Note: the PDK is modified. The flow below ran on IHP SG13G2 with a modified .lib file, in which the cells' delays, pin capacitances and power were randomly rescaled. The results are therefore not those of the original IHP SG13G2. The other PDK files (.lef, .gds, wire RC) are unchanged.

`src/rtl/piso_tx_pkg.sv`:
```
// Shared types and defaults for the parallel-in serial-out transmitter.
package piso_tx_pkg;

  typedef enum logic {IDLE, SHIFT} piso_tx_state_t;

  localparam int PISO_TX_DATA_WIDTH = 8;

endpackage

```
`src/rtl/parallel_in_serial_out_piso_tx.sv`:
```
// Parallel-to-serial transmitter with a one-word hold buffer so that
// consecutive words stream out with no idle cycle between frames.
module parallel_in_serial_out_piso_tx
  import piso_tx_pkg::*;
#(
  parameter int DATA_WIDTH = PISO_TX_DATA_WIDTH,
  parameter bit MSB_FIRST  = 1'b1
) (
  input  logic                  Clk_In,
  input  logic                  Reset_In,
  input  logic [DATA_WIDTH-1:0] Parallel_Data_In,
  input  logic                  Load_Valid_In,
  output logic                  Load_Ready_Out,
  output logic                  Serial_Data_Out,
  output logic                  Serial_Valid_Out,
  output logic                  Frame_Start_Out,
  output logic                  Frame_Done_Out,
  output logic                  Busy_Out
);

  localparam int CNT_W = $clog2(DATA_WIDTH);
  localparam logic [CNT_W-1:0] LAST_BIT = CNT_W'(DATA_WIDTH - 1);

  piso_tx_state_t        state;
  logic [DATA_WIDTH-1:0] shifter;
  logic [DATA_WIDTH-1:0] hold;
  logic                  hold_full;
  logic [CNT_W-1:0]      bit_cnt;

  logic accept;
  logic last_bit;
  logic out_bit;
  logic busy;

  assign accept   = Load_Valid_In && !hold_full;
  assign last_bit = (bit_cnt == LAST_BIT);
  assign out_bit  = MSB_FIRST ? shifter[DATA_WIDTH-1] : shifter[0];
  assign busy     = (state == SHIFT);

  // Every output is a function of registers only; the input handshake never
  // reaches an output combinationally.
  assign Load_Ready_Out   = !hold_full;
  assign Busy_Out         = busy;
  assign Serial_Valid_Out = busy;
  assign Serial_Data_Out  = busy && out_bit;
  assign Frame_Start_Out  = busy && (bit_cnt == '0);
  assign Frame_Done_Out   = busy && last_bit;

  always_ff @(posedge Clk_In or negedge Reset_In) begin
    if (!Reset_In) begin
      state     <= IDLE;
      shifter   <= '0;
      hold      <= '0;
      hold_full <= 1'b0;
      bit_cnt   <= '0;
    end else begin
      case (state)
        IDLE: begin
          if (accept) begin
            shifter <= Parallel_Data_In;
            bit_cnt <= '0;
            state   <= SHIFT;
          end
        end
        SHIFT: begin
          if (last_bit) begin
            // Refill priority: held word first, then a word arriving now.
            if (hold_full) begin
              shifter   <= hold;
              hold_full <= 1'b0;
              bit_cnt   <= '0;
            end else if (accept) begin
              shifter <= Parallel_Data_In;
              bit_cnt <= '0;
            end else begin
              state   <= IDLE;
              bit_cnt <= '0;
            end
          end else begin
            if (MSB_FIRST)
              shifter <= {shifter[DATA_WIDTH-2:0], 1'b0};
            else
              shifter <= {1'b0, shifter[DATA_WIDTH-1:1]};
            bit_cnt <= bit_cnt + 1'b1;
            if (accept) begin
              hold      <= Parallel_Data_In;
              hold_full <= 1'b1;
            end
          end
        end
        default: state <= IDLE;
      endcase
    end
  end

endmodule

```
`config.mk`:
```
export PLATFORM = ihp-sg13g2
export DESIGN_NAME = parallel_in_serial_out_piso_tx
export DESIGN_NICKNAME = d
export VERILOG_FILES = /design/src/rtl/piso_tx_pkg.sv /design/src/rtl/parallel_in_serial_out_piso_tx.sv
export SDC_FILE = /design/constraint.sdc
export NUM_CORES = 1
export LEC_CHECK = 0
export BUFFER_PORTS_ARGS = -buffer_cell sg13g2_buf_2
export CORE_AREA = 20 20 83 86
export CTS_CLUSTER_SIZE = 8
export DETAILED_ROUTE_END_ITERATION = 8
export DIE_AREA = 0 0 103 106
export GPL_ROUTABILITY_DRIVEN = 0
export LIB_FILES = /design/modified/sg13g2_stdcell_typ_1p20V_25C.lib
export PLACE_DENSITY = 0.69
export SLEW_MARGIN = 20
export SYNTH_ARGS = -nofsm -noshare
export SYNTH_HDL_FRONTEND = slang
export SYNTH_SLANG_ARGS = --single-unit
```
`constraint.sdc`:
```
create_clock -name Clk_In -period 1 [get_ports Clk_In]
set_clock_uncertainty 0.1 [all_clocks]
set_input_delay 0.2 -clock Clk_In [delete_from_list [all_inputs] [get_ports Clk_In]]
set_output_delay 0.2 -clock Clk_In [all_outputs]
set_load 0.01 [all_outputs]
```
`ihp-sg13g2_excerpts/config.mk`:
```
# Excerpt of ihp-sg13g2/config.mk
# A value set with ?= is a default, which the design's own settings replace.
export DONT_USE_CELLS += \
sg13g2_lgcp_1 \
sg13g2_sighold \
sg13g2_slgcp_1 \
sg13g2_dfrbp_2
export IO_PLACER_V ?= Metal2
export IO_PLACER_H ?= Metal3
export MIN_ROUTING_LAYER    ?= Metal2
export MAX_ROUTING_LAYER    ?= Metal5
```
`ihp-sg13g2_excerpts/tech.lef`:
```
# Excerpt of ihp-sg13g2/lef/sg13g2_tech.lef
LAYER Metal1
  TYPE ROUTING ;
  DIRECTION HORIZONTAL ;
  PITCH 0.42 ;
  WIDTH 0.16 ;
END Metal1
LAYER Metal2
  TYPE ROUTING ;
  DIRECTION VERTICAL ;
  PITCH 0.48 ;
  WIDTH 0.20 ;
END Metal2
LAYER Metal3
  TYPE ROUTING ;
  DIRECTION HORIZONTAL ;
  PITCH 0.42 ;
  WIDTH 0.20 ;
END Metal3
LAYER Metal4
  TYPE ROUTING ;
  DIRECTION VERTICAL ;
  PITCH 0.48 ;
  WIDTH 0.20 ;
END Metal4
LAYER Metal5
  TYPE ROUTING ;
  DIRECTION HORIZONTAL ;
  PITCH 0.42 ;
  WIDTH 0.20 ;
END Metal5
# Excerpt of ihp-sg13g2/lef/sg13g2_stdcell.lef
SITE CoreSite
  CLASS CORE ;
  SIZE 0.48 BY 3.78 ;
END CoreSite
```
`ihp-sg13g2_excerpts/setRC.tcl`:
```
# Excerpt of ihp-sg13g2/setRC.tcl
# Resistance in kohm and capacitance in pF, per um of wire. Final timing uses extracted values instead.
set_layer_rc -layer Metal2 -resistance 2.53519E-03 -capacitance 1.69121E-04
set_layer_rc -layer Metal3 -resistance 1.54329E-03 -capacitance 1.82832E-04
set_layer_rc -layer Metal4 -resistance 6.31424E-04 -capacitance 1.66454E-04
set_layer_rc -layer Metal5 -resistance 6.84051E-04 -capacitance 8.57431E-05
set_wire_rc -signal -resistance 2.07259E-03 -capacitance 1.73072E-04
set_wire_rc -clock -resistance 2.48603E-03 -capacitance 1.44812E-04
```
`ihp-sg13g2_excerpts/modified/cells.lib`:
```
/* modified .lib (not the original values) */
/* Excerpt of the modified library that the flow read. It holds, for a selection of cell families,
   the type with the most instances after synthesis (run 1). Some cells of the worst setup path
   after layout (run 1) are included. Delay tables are given for some arcs of that path, cut to the
   rows and columns near its slews and loads. Further tables are examples, with their first few
   index points only. Everything else is left out. */
/* /design/modified/sg13g2_stdcell_typ_1p20V_25C.lib (modified) */
library (sg13g2_stdcell_typ_1p20V_25C) {
  delay_model : table_lookup;
  capacitive_load_unit (1,pf);
  leakage_power_unit : "1pW";
  time_unit : "1ns";
  voltage_unit : "1V";
  nom_voltage : 1.2;
  power_lut_template (POWER_7x7ds1) {
    variable_1 : input_transition_time;
    variable_2 : total_output_net_capacitance;
  }
  lu_table_template (TIMING_DELAY_7x7ds1) {
    variable_1 : input_net_transition;
    variable_2 : total_output_net_capacitance;
  }
  power_lut_template (passive_POWER_7x1ds1) {
    variable_1 : input_transition_time;
  }
  cell (sg13g2_a22oi_1) {
    area : 10.8486;
    cell_leakage_power : 69.4325;
    pin (Y) {
      direction : "output";
      function : "!((A1*A2)+(B1*B2))";
      timing () {
        related_pin : "A1";
        timing_sense : negative_unate;
        timing_type : combinational;
        cell_rise (TIMING_DELAY_7x7ds1) {
          index_1 ("0.0186, 0.0966, 0.174");
          index_2 ("0.001, 0.0234, 0.039");
          values ( \
            "0.0448825, 0.154006, 0.228865", \
            "0.0680832, 0.18165, 0.256819", \
            "0.0818799, 0.204661, 0.280501" \
          );
        }
      }
    }
    pin (A1) {
      direction : "input";
      capacitance : 0.00431402;
    }
    pin (A2) {
      direction : "input";
      capacitance : 0.00430301;
    }
    pin (B1) {
      direction : "input";
      capacitance : 0.00422264;
    }
    pin (B2) {
      direction : "input";
      capacitance : 0.00419139;
    }
  }
  cell (sg13g2_and3_2) {
    area : 12.7008;
    cell_leakage_power : 145.746;
    pin (X) {
      direction : "output";
      function : "(A*B*C)";
      timing () {
        related_pin : "A";
        timing_sense : positive_unate;
        timing_type : combinational;
        cell_rise (TIMING_DELAY_7x7ds1) {
          index_1 ("0.0186, 0.0966, 0.174");
          index_2 ("0.001, 0.0468");
          values ( \
            "0.0739589, 0.132422", \
            "0.0968128, 0.155716", \
            "0.114938, 0.174873" \
          );
        }
      }
    }
    pin (A) {
      direction : "input";
      capacitance : 0.00357624;
    }
    pin (B) {
      direction : "input";
      capacitance : 0.00353354;
    }
    pin (C) {
      direction : "input";
      capacitance : 0.00353898;
    }
  }
  cell (sg13g2_buf_1) {
    area : 7.2576;
    cell_leakage_power : 88.2536;
    pin (X) {
      direction : "output";
      function : "A";
    }
    pin (A) {
      direction : "input";
      capacitance : 0.00328192;
    }
  }
  cell (sg13g2_buf_2) {
    area : 9.072;
    pin (X) {
      direction : "output";
      function : "A";
      timing () {
        related_pin : "A";
        timing_sense : positive_unate;
        timing_type : combinational;
        cell_rise (TIMING_DELAY_7x7ds1) {
          index_1 ("0.0966, 0.174");
          index_2 ("0.001, 0.0468");
          values ( \
            "0.0645208, 0.113659", \
            "0.0812358, 0.131396" \
          );
        }
      }
    }
    pin (A) {
      direction : "input";
      capacitance : 0.00379793;
    }
  }
  cell (sg13g2_dfrbpq_1) {
    area : 48.9888;
    cell_leakage_power : 357.361;
    pin (Q) {
      direction : "output";
      function : "IQ";
      timing () {
        related_pin : "CLK";
        timing_sense : non_unate;
        timing_type : rising_edge;
        cell_rise (TIMING_DELAY_7x7ds1) {
          index_1 ("0.0186, 0.0966, 0.174");
          index_2 ("0.0234, 0.039");
          values ( \
            "0.135149, 0.161572", \
            "0.158418, 0.184912", \
            "0.174003, 0.200489" \
          );
        }
      }
    }
    pin (CLK) {
      direction : "input";
      capacitance : 0.00312974;
      internal_power () {
        rise_power (passive_POWER_7x1ds1) {
          index_1 ("0.0186, 0.0966, 0.174");
          values ( \
            "0.00927931, 0.00895482, 0.008977" \
          );
        }
      }
    }
    pin (D) {
      direction : "input";
      capacitance : 0.00160417;
    }
    pin (RESET_B) {
      direction : "input";
      capacitance : 0.00574793;
    }
    ff (IQ,IQN) {
      clear : "RESET_B'";
      clocked_on : "CLK";
      next_state : "D";
    }
  }
  cell (sg13g2_inv_1) {
    area : 5.4432;
    cell_leakage_power : 27.7214;
    pin (Y) {
      direction : "output";
      function : "!(A)";
      timing () {
        related_pin : "A";
        timing_sense : negative_unate;
        timing_type : combinational;
        cell_rise (TIMING_DELAY_7x7ds1) {
          index_1 ("0.0186, 0.0966, 0.174");
          index_2 ("0.001, 0.0234");
          values ( \
            "0.0152179, 0.0628237", \
            "0.0294767, 0.0942605", \
            "0.0365999, 0.119162" \
          );
        }
      }
    }
    pin (A) {
      direction : "input";
      capacitance : 0.00309685;
    }
  }
  cell (sg13g2_mux2_1) {
    area : 18.144;
    cell_leakage_power : 142.877;
    pin (X) {
      direction : "output";
      function : "(!S*A0)+(S*A1)";
      timing () {
        related_pin : "A0";
        timing_sense : positive_unate;
        timing_type : combinational;
        cell_rise (TIMING_DELAY_7x7ds1) {
          index_1 ("0.0186, 0.0966");
          index_2 ("0.001, 0.0234, 0.039");
          values ( \
            "0.0847611, 0.160528, 0.208152", \
            "0.122863, 0.198986, 0.246714" \
          );
        }
      }
      internal_power () {
        related_pin : "S";
        rise_power (POWER_7x7ds1) {
          index_1 ("0.0186, 0.0966, 0.174");
          index_2 ("0.001, 0.0234");
          values ( \
            "0.00980291, 0.010214", \
            "0.00970426, 0.0100945", \
            "0.00967057, 0.00998431" \
          );
        }
      }
    }
    pin (A0) {
      direction : "input";
      capacitance : 0.00283616;
    }
    pin (A1) {
      direction : "input";
      capacitance : 0.0029423;
    }
    pin (S) {
      direction : "input";
      capacitance : 0.00515132;
    }
  }
  cell (sg13g2_nand2b_1) {
    area : 9.072;
    cell_leakage_power : 91.3188;
    pin (Y) {
      direction : "output";
      function : "!(!A_N*B)";
    }
    pin (A_N) {
      direction : "input";
      capacitance : 0.00248882;
    }
    pin (B) {
      direction : "input";
      capacitance : 0.00335816;
    }
  }
  cell (sg13g2_nand3_1) {
    area : 9.072;
    pin (Y) {
      direction : "output";
      function : "!(A*B*C)";
      timing () {
        related_pin : "A";
        timing_sense : negative_unate;
        timing_type : combinational;
        cell_fall (TIMING_DELAY_7x7ds1) {
          index_1 ("0.0186, 0.0966");
          index_2 ("0.001, 0.0234");
          values ( \
            "0.0412938, 0.169428", \
            "0.0652554, 0.204056" \
          );
        }
      }
    }
    pin (A) {
      direction : "input";
      capacitance : 0.00319654;
    }
    pin (B) {
      direction : "input";
      capacitance : 0.00334053;
    }
    pin (C) {
      direction : "input";
      capacitance : 0.00330688;
    }
  }
  cell (sg13g2_nor2_1) {
    area : 7.2576;
    cell_leakage_power : 43.9495;
    pin (Y) {
      direction : "output";
      function : "!(A+B)";
      timing () {
        related_pin : "B";
        timing_sense : negative_unate;
        timing_type : combinational;
        cell_rise (TIMING_DELAY_7x7ds1) {
          index_1 ("0.0186, 0.0966, 0.174, 0.3294");
          index_2 ("0.001, 0.0234");
          values ( \
            "0.030836, 0.146059", \
            "0.0507369, 0.176774", \
            "0.0614866, 0.205711", \
            "0.0761568, 0.256533" \
          );
        }
      }
    }
    pin (A) {
      direction : "input";
      capacitance : 0.00294946;
    }
    pin (B) {
      direction : "input";
      capacitance : 0.00283149;
    }
  }
  cell (sg13g2_o21ai_1) {
    area : 9.072;
    cell_leakage_power : 88.648;
    pin (Y) {
      direction : "output";
      function : "!((A1+A2)*B1)";
      timing () {
        related_pin : "A1";
        timing_sense : negative_unate;
        timing_type : combinational;
        cell_rise (TIMING_DELAY_7x7ds1) {
          index_1 ("0.0186, 0.0966, 0.174");
          index_2 ("0.001, 0.0234");
          values ( \
            "0.0701836, 0.234808", \
            "0.100116, 0.268834", \
            "0.119578, 0.297953" \
          );
        }
      }
      internal_power () {
        related_pin : "B1";
        rise_power (POWER_7x7ds1) {
          index_1 ("0.0186, 0.0966, 0.174");
          index_2 ("0.001, 0.0234, 0.039");
          values ( \
            "0.00132913, 0.00173218, 0.0017262", \
            "0.00120876, 0.00154695, 0.00157753", \
            "0.00132513, 0.00143342, 0.00154043" \
          );
        }
      }
    }
    pin (A1) {
      direction : "input";
      capacitance : 0.00354013;
    }
    pin (A2) {
      direction : "input";
      capacitance : 0.00350763;
    }
    pin (B1) {
      direction : "input";
      capacitance : 0.00337011;
    }
  }
  cell (sg13g2_xor2_1) {
    area : 14.5152;
    cell_leakage_power : 155.246;
    pin (X) {
      direction : "output";
      function : "(A^B)";
      timing () {
        related_pin : "A";
        timing_sense : non_unate;
        timing_type : combinational;
        cell_rise (TIMING_DELAY_7x7ds1) {
          index_1 ("0.0186, 0.0966");
          index_2 ("0.001, 0.0234, 0.039");
          values ( \
            "0.0499173, 0.162067, 0.238878", \
            "0.0742387, 0.190202, 0.267263" \
          );
        }
      }
    }
    pin (A) {
      direction : "input";
      capacitance : 0.00844555;
    }
    pin (B) {
      direction : "input";
      capacitance : 0.00754935;
    }
  }
}
```
(results with the modified .lib)
# [Use of the excerpt's cells after synthesis (run 1)]
[synth_cells_by_type] lib_cell="dfrbpq_1" n=21 area_um2=1028.8
[synth_cells_by_type] lib_cell="o21ai_1" n=19 area_um2=172.4
[synth_cells_by_type] lib_cell="nand2b_1" n=14 area_um2=127.0
[synth_cells_by_type] lib_cell="mux2_1" n=9 area_um2=163.3
[synth_cells_by_type] lib_cell="a22oi_1" n=8 area_um2=86.8
[synth_cells_by_type] lib_cell="buf_1" n=5 area_um2=36.3
[synth_cells_by_type] lib_cell="nand3_1" n=4 area_um2=36.3
[synth_cells_by_type] lib_cell="inv_1" n=4 area_um2=21.8
[synth_cells_by_type] lib_cell="nor2_1" n=3 area_um2=21.8
[synth_cells_by_type] lib_cell="xor2_1" n=1 area_um2=14.5
[synth_cells_by_type] lib_cell="and3_2" n=1 area_um2=12.7
[synth_cells_by_type] lib_cell="buf_2" n=1 area_um2=9.1
[synth_cells_by_type] lib_cell="types not in the excerpt (7)" n=10 area_um2=98.0
[synth_cells_by_type] lib_cell="all cells" n=100 area_um2=1828.6

# [Worst setup path after layout (run 1), arc by arc]
# Loads are pin plus wire capacitance. Wire resistance can move a delay away from a plain table lookup.
[layout_launch] path_type="register to output" launch_clk_at_ns=0.1360
[layout_arcs] lib_cell="dfrbpq_1" pins="CLK -> Q" edges="rise -> rise" input_wire_delay_ns=0.0000 input_slew_ns=0.0471 output_load_pF=0.0372 arc_delay_ns=0.1668 t_out_ns=0.3028
[layout_arcs] lib_cell="nand3_1" pins="A -> Y" edges="rise -> fall" input_wire_delay_ns=0.0002 input_slew_ns=0.0950 output_load_pF=0.0092 arc_delay_ns=0.1151 t_out_ns=0.4182
[layout_arcs] lib_cell="nor2_1" pins="B -> Y" edges="fall -> rise" input_wire_delay_ns=0.0001 input_slew_ns=0.0984 output_load_pF=0.0106 arc_delay_ns=0.1052 t_out_ns=0.5234
[layout_arcs] lib_cell="buf_2" pins="A -> X" edges="rise -> rise" input_wire_delay_ns=0.0001 input_slew_ns=0.0975 output_load_pF=0.0124 arc_delay_ns=0.0770 t_out_ns=0.6005
[layout_capture] t_arrival_ns=0.6006 required_time_ns=0.7000 path_slack_ns=0.0994

(results with the modified .lib)
==> flow_summary.ini, run 1 <==
[finish]
final_nets = 143
synthToLayoutAreaGrowth_pct = 15.3
seqCellArea_sq_um = 1030
diodes = 0
multiInputGateArea_sq_um = 733
drive_above_1_share_pct = 20.3
fill_cells = 210

[synthesis]
ys_seq_elements = 21
synth_top_area_share_pct = 56.3
synth_ff_type = dfrbpq_1
yosysWarnings = 1
synth_area_leaders = dfrbpq_1 (56%), o21ai_1 (9.4%), mux2_1 (8.9%)
synth.distinct_cells = 19
syn_inst = 100
ys_seq_area_share_pct = 56.3
yosys.area.top_type = dfrbpq_1
syn_nets = 111
postSynthAreaPerCell_sq_um = 18.3
ys_top_cells_by_count = dfrbpq_1 (21), o21ai_1 (19), nand2b_1 (14)
yosysMostFrequentCell = dfrbpq_1
netlist_area_sq_um = 1830

[floorplanning]
num_io_pins = 17
die-width_um = 103
fp.dieH_um = 106
core-area_sq_um = 3770
tap-cell-count = 0
die_area_sq_um = 10900
initial_core_util_pct = 48.5
row_count = 16

[global_routing]
grt.total_usage_pct = 4.20
grt_pass1_vias = 860
grt-ovfl-total = 0
grt_max_degree = 9
grt_first_pass_wirelength_mm = 4.95
antenna_found_initial = 0

[power]
p_per_area_nw_per_um2 = 1330
p_leak_nw = 69.3
vdd_ir_drop_max_uv = 9660

[detailed_routing]
drt_pass1_iterations = 4
vias_per_cell = 6.10
ant_nets = 0
wl_metal2_mm = 1.73
wl_mm = 3.06
wl_metal3_mm = 1.31
drc = 0
drtIter0Drc = 24
routedWlPerCell_um = 23.0
wl_metal4_um = 15
vias = 811

[sta]
tightestPinTransition_ns = 0.175
final_max_slew_viol_count = 0
finalSetupViolations = 0
layout_setup_ws_ns = 0.0994
fin_crit_ns = 0.901
slew_headroom_pct = 93.0
drv_fanout = 0
min_period_over_period_pct = 90.1
fmax_mhz = 1110
tns_ns = 0
finalHoldViolCount = 0
grt_setup_unrepaired = false

[worst_setup_path]
arrival_ns = 0.60
crit_chain = nand3_1 > nor2_1 > buf_2
crit_required_ns = 0.70
max_stage_delay_ns = 0.17
slowest_stage = dfrbpq_1
cp_max_fo = 7
path_class = register to output pin
worst_setup_path_start_kind = register
endpoint_kind = output pin

[clock_network]
cts_tree = built
clock-sinks = 21
postCtsHoldBufs = 0
root_buffer = buf_2
htree_levels = 2
numCtsBuffers = 5
clk_path_buf_depth = 2
insertion_delay_ns = 0.14
clkTransAtPathRegs_ns = 0.05

[status]
status = complete, no violations

[min_path]
hold_path_class = input port to asynchronous set/reset pin

[place]
place.port_buffers = 16
hpwl_mm = 2.38
place_ws_ns = 0.0867

[run]
maxCapViolCount = 0
[timing repair]
action / CTS / global route
setup buffers: 0 / 1
gates resized for setup: 0 / 1
setup endpoints to repair: 0 / 2
[sequential cells by signal, indices dropped and copies added (netlist names)]
| signal | cells |
|---|---|
| hold | 8 |
| bit_cnt | 3 |
| hold_full | 1 |
| shifter | 8 |
| Busy_Out | 1 |
[kinds of logic (layout without fill, tap and decap cells)]
group	Yosys count	count (layout)	synth area share (%)
AO/OA/AOI/OAI	28	28	14.7
XOR/XNOR	1	1	0.794
buffers and inverters	10	43	3.67
flip-flops	21	21	56.3
multiplexers	9	9	8.93
AND/OR/NAND/NOR	31	31	15.7
[worst max-delay path: cells and delay by family, from the launching register on]
kind                   cells  cell delay, ns
buffers and inverters      1            0.08
AND/OR/NAND/NOR            2            0.23
flip-flops                 1            0.17
[cells in the final DEF, fill, tap and decap left out]
master and n:
dfrbpq_1 20, dfrbpq_2 1, inv_1 4, a21oi_1 1, a22oi_1 8, xor2_1 1, nand2b_1 14, nand2_2 2
nor2b_1 1, buf_1 17, nand2_1 3, nand3_1 4, and3_2 1, nor3_2 1, o21ai_1 19, buf_2 22
and2_1 1, mux2_1 9, nor4_1 1, nor2_1 3
[final timing paths]
check                      depth (start not counted)  slack (ns)                     to              startpoint
min in group Clk_In                                3        0.12  hold_full$_DFFE_PN0P_           Load_Valid_In
min                                                1        0.10    hold[5]$_DFFE_PN0P_                Reset_In
min reg2reg                                        2        0.13   shifter[0]$_DFF_PN0_     hold[0]$_DFFE_PN0P_
max                                                3         0.1         Frame_Done_Out  bit_cnt[0]$_DFFE_PN0P_
max reg2reg                                        5        0.15   shifter[3]$_DFF_PN0_  bit_cnt[0]$_DFFE_PN0P_
max in group asynchronous                          2        0.51   shifter[1]$_DFF_PN0_                Reset_In
[power by group]
part           switching (W)  internal (W)
combinational       0.000473      0.000404
sequential          0.000205       0.00143
clock               0.000196      0.000102
total               0.000874       0.00193
[stage by stage]
| stage | total power (W) | hold WS [ns] | cells | utilization [%] | cell area (sq um) |
|---|---|---|---|---|---|
| floorplan | 0.00223 | 0.104 | 100 | - | 1830 |
| global placement | 0.00248 | 0.115 | 124 | 53.8 | 2030 |
| detailed placement | 0.00252 | 0.123 | 124 | 53.8 | 2030 |
| CTS | 0.00282 | 0.100 | 132 | 55.6 | 2100 |
| global route | 0.00299 | 0.0946 | 133 | 55.9 | 2110 |
| finish | 0.00281 | 0.104 | 133 | 55.9 | 2110 |
[metal layers]
layer | share of wire [%] | track usage, % | up-vias
Metal4 | 0.49 | 0 | 0
Metal3 | 43 | 6.62 | 6
Metal2 | 56 | 10.8 | 377
Metal1 | - | - | 428
Metal5 | 0 | 0 | -
[layout make-up]
cell class / count / area share [%]
multi-input cells: 69 / 34.8
inverters: 4 / 1.03
repair buffers: 31 / 12.1
flip-flops and latches: 21 / 48.9
clock buffers: 8 / 3.18
(Power assumes the default switching activity.)
==> run 2: changes to the inputs <==
--- a/config.mk
+++ b/config.mk
@@ -12,6 +12,7 @@
 export DIE_AREA = 0 0 103 106
 export GPL_ROUTABILITY_DRIVEN = 0
 export LIB_FILES = /design/modified/sg13g2_stdcell_typ_1p20V_25C.lib
+export MAX_ROUTING_LAYER = Metal4
 export PLACE_DENSITY = 0.69
 export SLEW_MARGIN = 20
 export SYNTH_ARGS = -nofsm -noshare
==> constraint.sdc (replaced) <==
create_clock -name Clk_In -period 1 [get_ports Clk_In]
set_clock_uncertainty 0.1 [all_clocks]
set_input_delay 0.2 -clock Clk_In [delete_from_list [all_inputs] [get_ports Clk_In]]
set_output_delay 0.2 -clock Clk_In [all_outputs]
set_load 0.02 [all_outputs]
(results with the modified .lib)
==> run 2 against run 1 <==
Setup slack worse by 0.017 ns. Non-clock buffer count did not move. Largest power group unchanged. Design area unchanged. Wire length is 0.43% lower. Hold slack hardly changed. Via count stayed put. Critical path type unchanged. Die area unchanged. Combinational power increased by 4.1%. Flip-flop and latch count unchanged. Global-route usage rose by 1.7 points. Register-to-register slack is essentially flat.
==> flow_summary.ini, run 2 (synthesis gave the netlist of run 1 again) <==
[power]
vdd_ir_drop_max_uv = 9650
power_frac_comb_pct = 32.1
p_sw_share_pct = 32.0
power_frac_seq_pct = 57.4
p_leak_nw = 69.3
power_frac_clock_pct = 10.5
p_per_area_nw_per_um2 = 1350
power.switching_w = 0.000908
internal-power_w = 0.00193
total_power_w = 0.00284

[run]
maxCapViolCount = 0

[sta]
grt_setup_unrepaired = false
tns_ns = 0
slew_headroom_pct = 93.0
finalSetupViolations = 0
min_period_over_period_pct = 91.8
finalHoldViolCount = 0
final_max_slew_viol_count = 0
tightestPinTransition_ns = 0.175
fmax_mhz = 1090
layout_setup_ws_ns = 0.0820
fin_crit_ns = 0.918
drv_fanout = 0

[global_routing]
antenna_found_initial = 0
grt-ovfl-total = 0
grt.total_usage_pct = 5.90
grt_first_pass_wirelength_mm = 4.96
grt_max_degree = 9
grt_pass1_vias = 864

[detailed_routing]
drtIter0Drc = 25
drc = 0
routedWlPerCell_um = 22.9
wl_mm = 3.04
ant_nets = 0
vias_per_cell = 6.10
vias = 811
drt_pass1_iterations = 4

[floorplanning]
num_io_pins = 17
die_area_sq_um = 10900
tap-cell-count = 0
initial_core_util_pct = 48.5
fp.dieH_um = 106
row_count = 16
core-area_sq_um = 3770
die-width_um = 103

[clock_network]
htree_levels = 2
clk_path_buf_depth = 2
numCtsBuffers = 5
insertion_delay_ns = 0.14
clock-sinks = 21
postCtsHoldBufs = 0
root_buffer = buf_2
clkTransAtPathRegs_ns = 0.05
cts_tree = built

[worst_setup_path]
endpoint_kind = output pin
crit_required_ns = 0.70
path_class = register to output pin
cp_max_fo = 7
arrival_ns = 0.62
worst_setup_path_start_kind = register

[finish]
final_nets = 143
synthToLayoutAreaGrowth_pct = 15.3
layout_common_cells = buf_2 (22), dfrbpq_1 (20), o21ai_1 (19)
reg_top3 = hold: 8 flops, shifter: 8 flops, bit_cnt: 3 flops
fill_cells = 210
drive_above_1_share_pct = 20.3
layout_commonest_cell = buf_2
diodes = 0

[place]
hpwl_mm = 2.38
place.port_buffers = 16
place_ws_ns = 0.0867

[status]
status = complete, no violations

[min_path]
hold_path_class = input port to asynchronous set/reset pin
## run 2: final timing paths
path,startpoint,slack (ns),depth (start not counted),end
max,bit_cnt[0]$_DFFE_PN0P_,0.08,3,Frame_Done_Out
min,Reset_In,0.10,1,hold[5]$_DFFE_PN0P_
max reg2reg,bit_cnt[0]$_DFFE_PN0P_,0.15,5,shifter[1]$_DFF_PN0_
min reg2reg,hold[0]$_DFFE_PN0P_,0.13,2,shifter[0]$_DFF_PN0_
max in group asynchronous,Reset_In,0.51,2,shifter[1]$_DFF_PN0_
min in group Clk_In,Load_Valid_In,0.12,3,hold_full$_DFFE_PN0P_
## run 2: power by group through the flow
stage / clock network [W] / logic [W] / registers, W
6_report: 0.000299 / 0.000913 / 0.00163
5_1_grt: 0.000338 / 0.00101 / 0.00167
4_1_cts: 0.000307 / 0.000920 / 0.00163
3_5_place_dp: 0 / 0.000914 / 0.00164
3_3_place_gp: 0 / 0.000889 / 0.00163
2_1_floorplan: 0 / 0.000675 / 0.00160
## run 2: critical path: stages (launching register included)
cell and delay [ns]:
dfrbpq_1 0.17, nand3_1 0.12, nor2_1 0.10, buf_2 0.09
## run 2: final cells by class
| class | instances | area [sq um] | share of cell area (%) |
|---|---|---|---|
| sequential | 21 | 1030 | 48.9 |
| inverter | 4 | 21.8 | 1.03 |
| timing repair buffer | 31 | 256 | 12.1 |
| clock buffer | 8 | 67.1 | 3.18 |
| multi-input combinational | 69 | 733 | 34.8 |
## run 2: what timing repair did
action	in CTS	in global routing
endpoints found under the setup margin	1	2
resized for setup	0	1
setup buffers	0	1
pin swaps	1	1
## run 2: through the flow
step                      utilization, %  hold WS [ns]  std cells  cell area (sq um)
final                               55.9         0.104        133               2110
after global routing                55.9        0.0946        133               2110
after CTS                           55.6         0.100        132               2100
after detailed placement            53.8         0.123        124               2030
after global placement              53.8         0.115        124               2030
after floorplan                        -         0.104        100               1830
## run 2: per-layer routing
metal	wire (um)	GRT usage (%)
Metal5	0	-
Metal4	34	0
Metal2	1700	10.8
Metal3	1310	6.62
==> run 3: changes to the inputs <==
==> constraint.sdc (replaced) <==
create_clock -name Clk_In -period 1 [get_ports Clk_In]
set_clock_uncertainty 0.1 [all_clocks]
set_input_delay 0.25 -clock Clk_In [delete_from_list [all_inputs] [get_ports Clk_In]]
set_output_delay 0.25 -clock Clk_In [all_outputs]
set_load 0.02 [all_outputs]
(results with the modified .lib)
==> run 3 against run 2 <==
Largest power group unchanged. Cell count unchanged. Global-route usage up 0.27 points. Via count down 1.6%. Hold slack better by 0.022 ns. Flip-flop and latch count unchanged.
==> flow_summary.ini, run 3 (synthesis gave the netlist of run 1 again) <==
[sta]
finalSetupViolations = 0
grt_setup_unrepaired = true
fin_crit_ns = 0.964
drv_fanout = 0
final_max_slew_viol_count = 0
min_period_over_period_pct = 96.4
finalHoldViolCount = 0
tns_ns = 0
fmax_mhz = 1040
tightestPinTransition_ns = 0.179
slew_headroom_pct = 92.9

[global_routing]
grt-ovfl-total = 0
grt_max_degree = 9
grt.total_usage_pct = 6.17
grt_pass1_vias = 912
antenna_found_initial = 0
grt_first_pass_wirelength_mm = 5.23

[place]
placed_cell_area_sq_um = 2040
place.port_buffers = 16
hpwl_mm = 2.42

[clock_network]
postCtsHoldBufs = 0
cts_tree = built
clock-sinks = 21
clk_path_buf_depth = 2
insertion_delay_ns = 0.14
root_buffer = buf_2
numCtsBuffers = 5
ctsResizeCount = 0
htree_levels = 2
clkTransAtPathRegs_ns = 0.05

[finish]
diodes = 0
layout_common_cells = buf_2 (22), dfrbpq_1 (21), o21ai_1 (19)
layout_commonest_cell = buf_2
final_cell_area_sq_um = 2110
seqCellArea_sq_um = 1030
multiInputGateArea_sq_um = 733
reg_top3 = hold: 8 flops, shifter: 8 flops, bit_cnt: 3 flops
drive_above_1_share_pct = 20.3
final_nets = 143
synthToLayoutAreaGrowth_pct = 15.6
fill_cells = 209

[worst_setup_path]
crit_required_ns = 0.65
worst_setup_path_start_kind = register
arrival_ns = 0.61
path_class = register to output pin
r2r_slack_ns = 0.14
endpoint_kind = output pin
cp_max_fo = 6
rr_startpoint = bit_cnt[0]$_DFFE_PN0P_
r2r_end = shifter[3]$_DFF_PN0_
worst_r2r_path_depth = 5

[detailed_routing]
routedWlPerCell_um = 23.8
vias = 798
wl_mm = 3.17
drc = 0
drt_pass1_iterations = 4
vias_per_cell = 6.00
drtIter0Drc = 28
ant_nets = 0

[min_path]
holdPathEnd = shifter[0]$_DFF_PN0_
hold_path_class = register to register
min_from = hold[0]$_DFFE_PN0P_
hold_depth = 2

[floorplanning]
die-width_um = 103
fp.dieH_um = 106
initial_core_util_pct = 48.5
row_count = 16
tap-cell-count = 0
die_area_sq_um = 10900
num_io_pins = 17
core-area_sq_um = 3770

[run]
maxCapViolCount = 0

[power]
p_per_area_nw_per_um2 = 1350
p_leak_nw = 70.1
vdd_ir_drop_max_uv = 7030

[status]
status = complete, no violations
run 3: cell types whose count changed in the layout (fill, tap and decap cells not counted):
cell / change
buf_1: -1
dfrbpq_1: +1
buf_4: +1
dfrbpq_2: -1
run 3: final cells by class:
cell class | count | share of cell area (%)
sequential | 21 | 48.7
multi-input combinational | 69 | 34.7
clock buffer | 8 | 3.18
timing repair buffer | 31 | 12.4
inverter | 4 | 1.03
run 3: layer usage:
metal   global-route usage [%]  vias up  routed length (um)
Metal4                       0        0                  26
Metal1                       -      430                   -
Metal3                    7.01        6                1400
Metal5                       -        -                   0
Metal2                    11.2      362                1750
run 3: repair_timing:
| action | 4_1_cts | 5_1_grt |
|---|---|---|
| gates cloned | 0 | 0 |
| pin swaps | 1 | 0 |
| endpoints found under the setup margin | 1 | 2 |
| setup buffers | 1 | 0 |
run 3: worst max path at each step:
| stage | startpoint | to | slack [ns] | depth (start not counted) |
|---|---|---|---|---|
| finish | Busy_Out$_DFF_PN0_ | Frame_Start_Out | 0.04 | 3 |
| CTS | Busy_Out$_DFF_PN0_ | Frame_Start_Out | 0.03 | 3 |
| global route | bit_cnt[1]$_DFFE_PN0P_ | Frame_Done_Out | -0.03 | 3 |
| floorplan | Load_Valid_In | hold[1]$_DFFE_PN0P_ | 0.09 | 3 |
| global placement | Load_Valid_In | shifter[0]$_DFF_PN0_ | 0.05 | 5 |
| detailed placement | Load_Valid_In | shifter[0]$_DFF_PN0_ | 0.02 | 5 |
run 3: worst max-delay path, stage by stage (launching register included):
cell,delay (ns)
dfrbpq_1,0.16
inv_1,0.08
nor4_1,0.14
buf_2,0.09
run 3: per-stage QoR:
step	utilization (%)	cells	hold WS [ns]	total power [W]	setup WS (ns)
after global routing	56.0	133	0.143	0.00303	-0.0254
after global placement	54.0	124	0.117	0.00253	0.0493
final	56.0	133	0.126	0.00286	0.0362
after floorplan	-	100	0.104	0.00227	0.0916
after CTS	56.0	133	0.126	0.00287	0.0285
after detailed placement	54.0	124	0.118	0.00256	0.0192
run 3: power breakdown:
part / switching (W) / total (W) / internal (W)
Combinational: 0.000523 / 0.000931 / 0.000408
Sequential: 0.000200 / 0.00162 / 0.00142
Clock: 0.000201 / 0.000304 / 0.000102
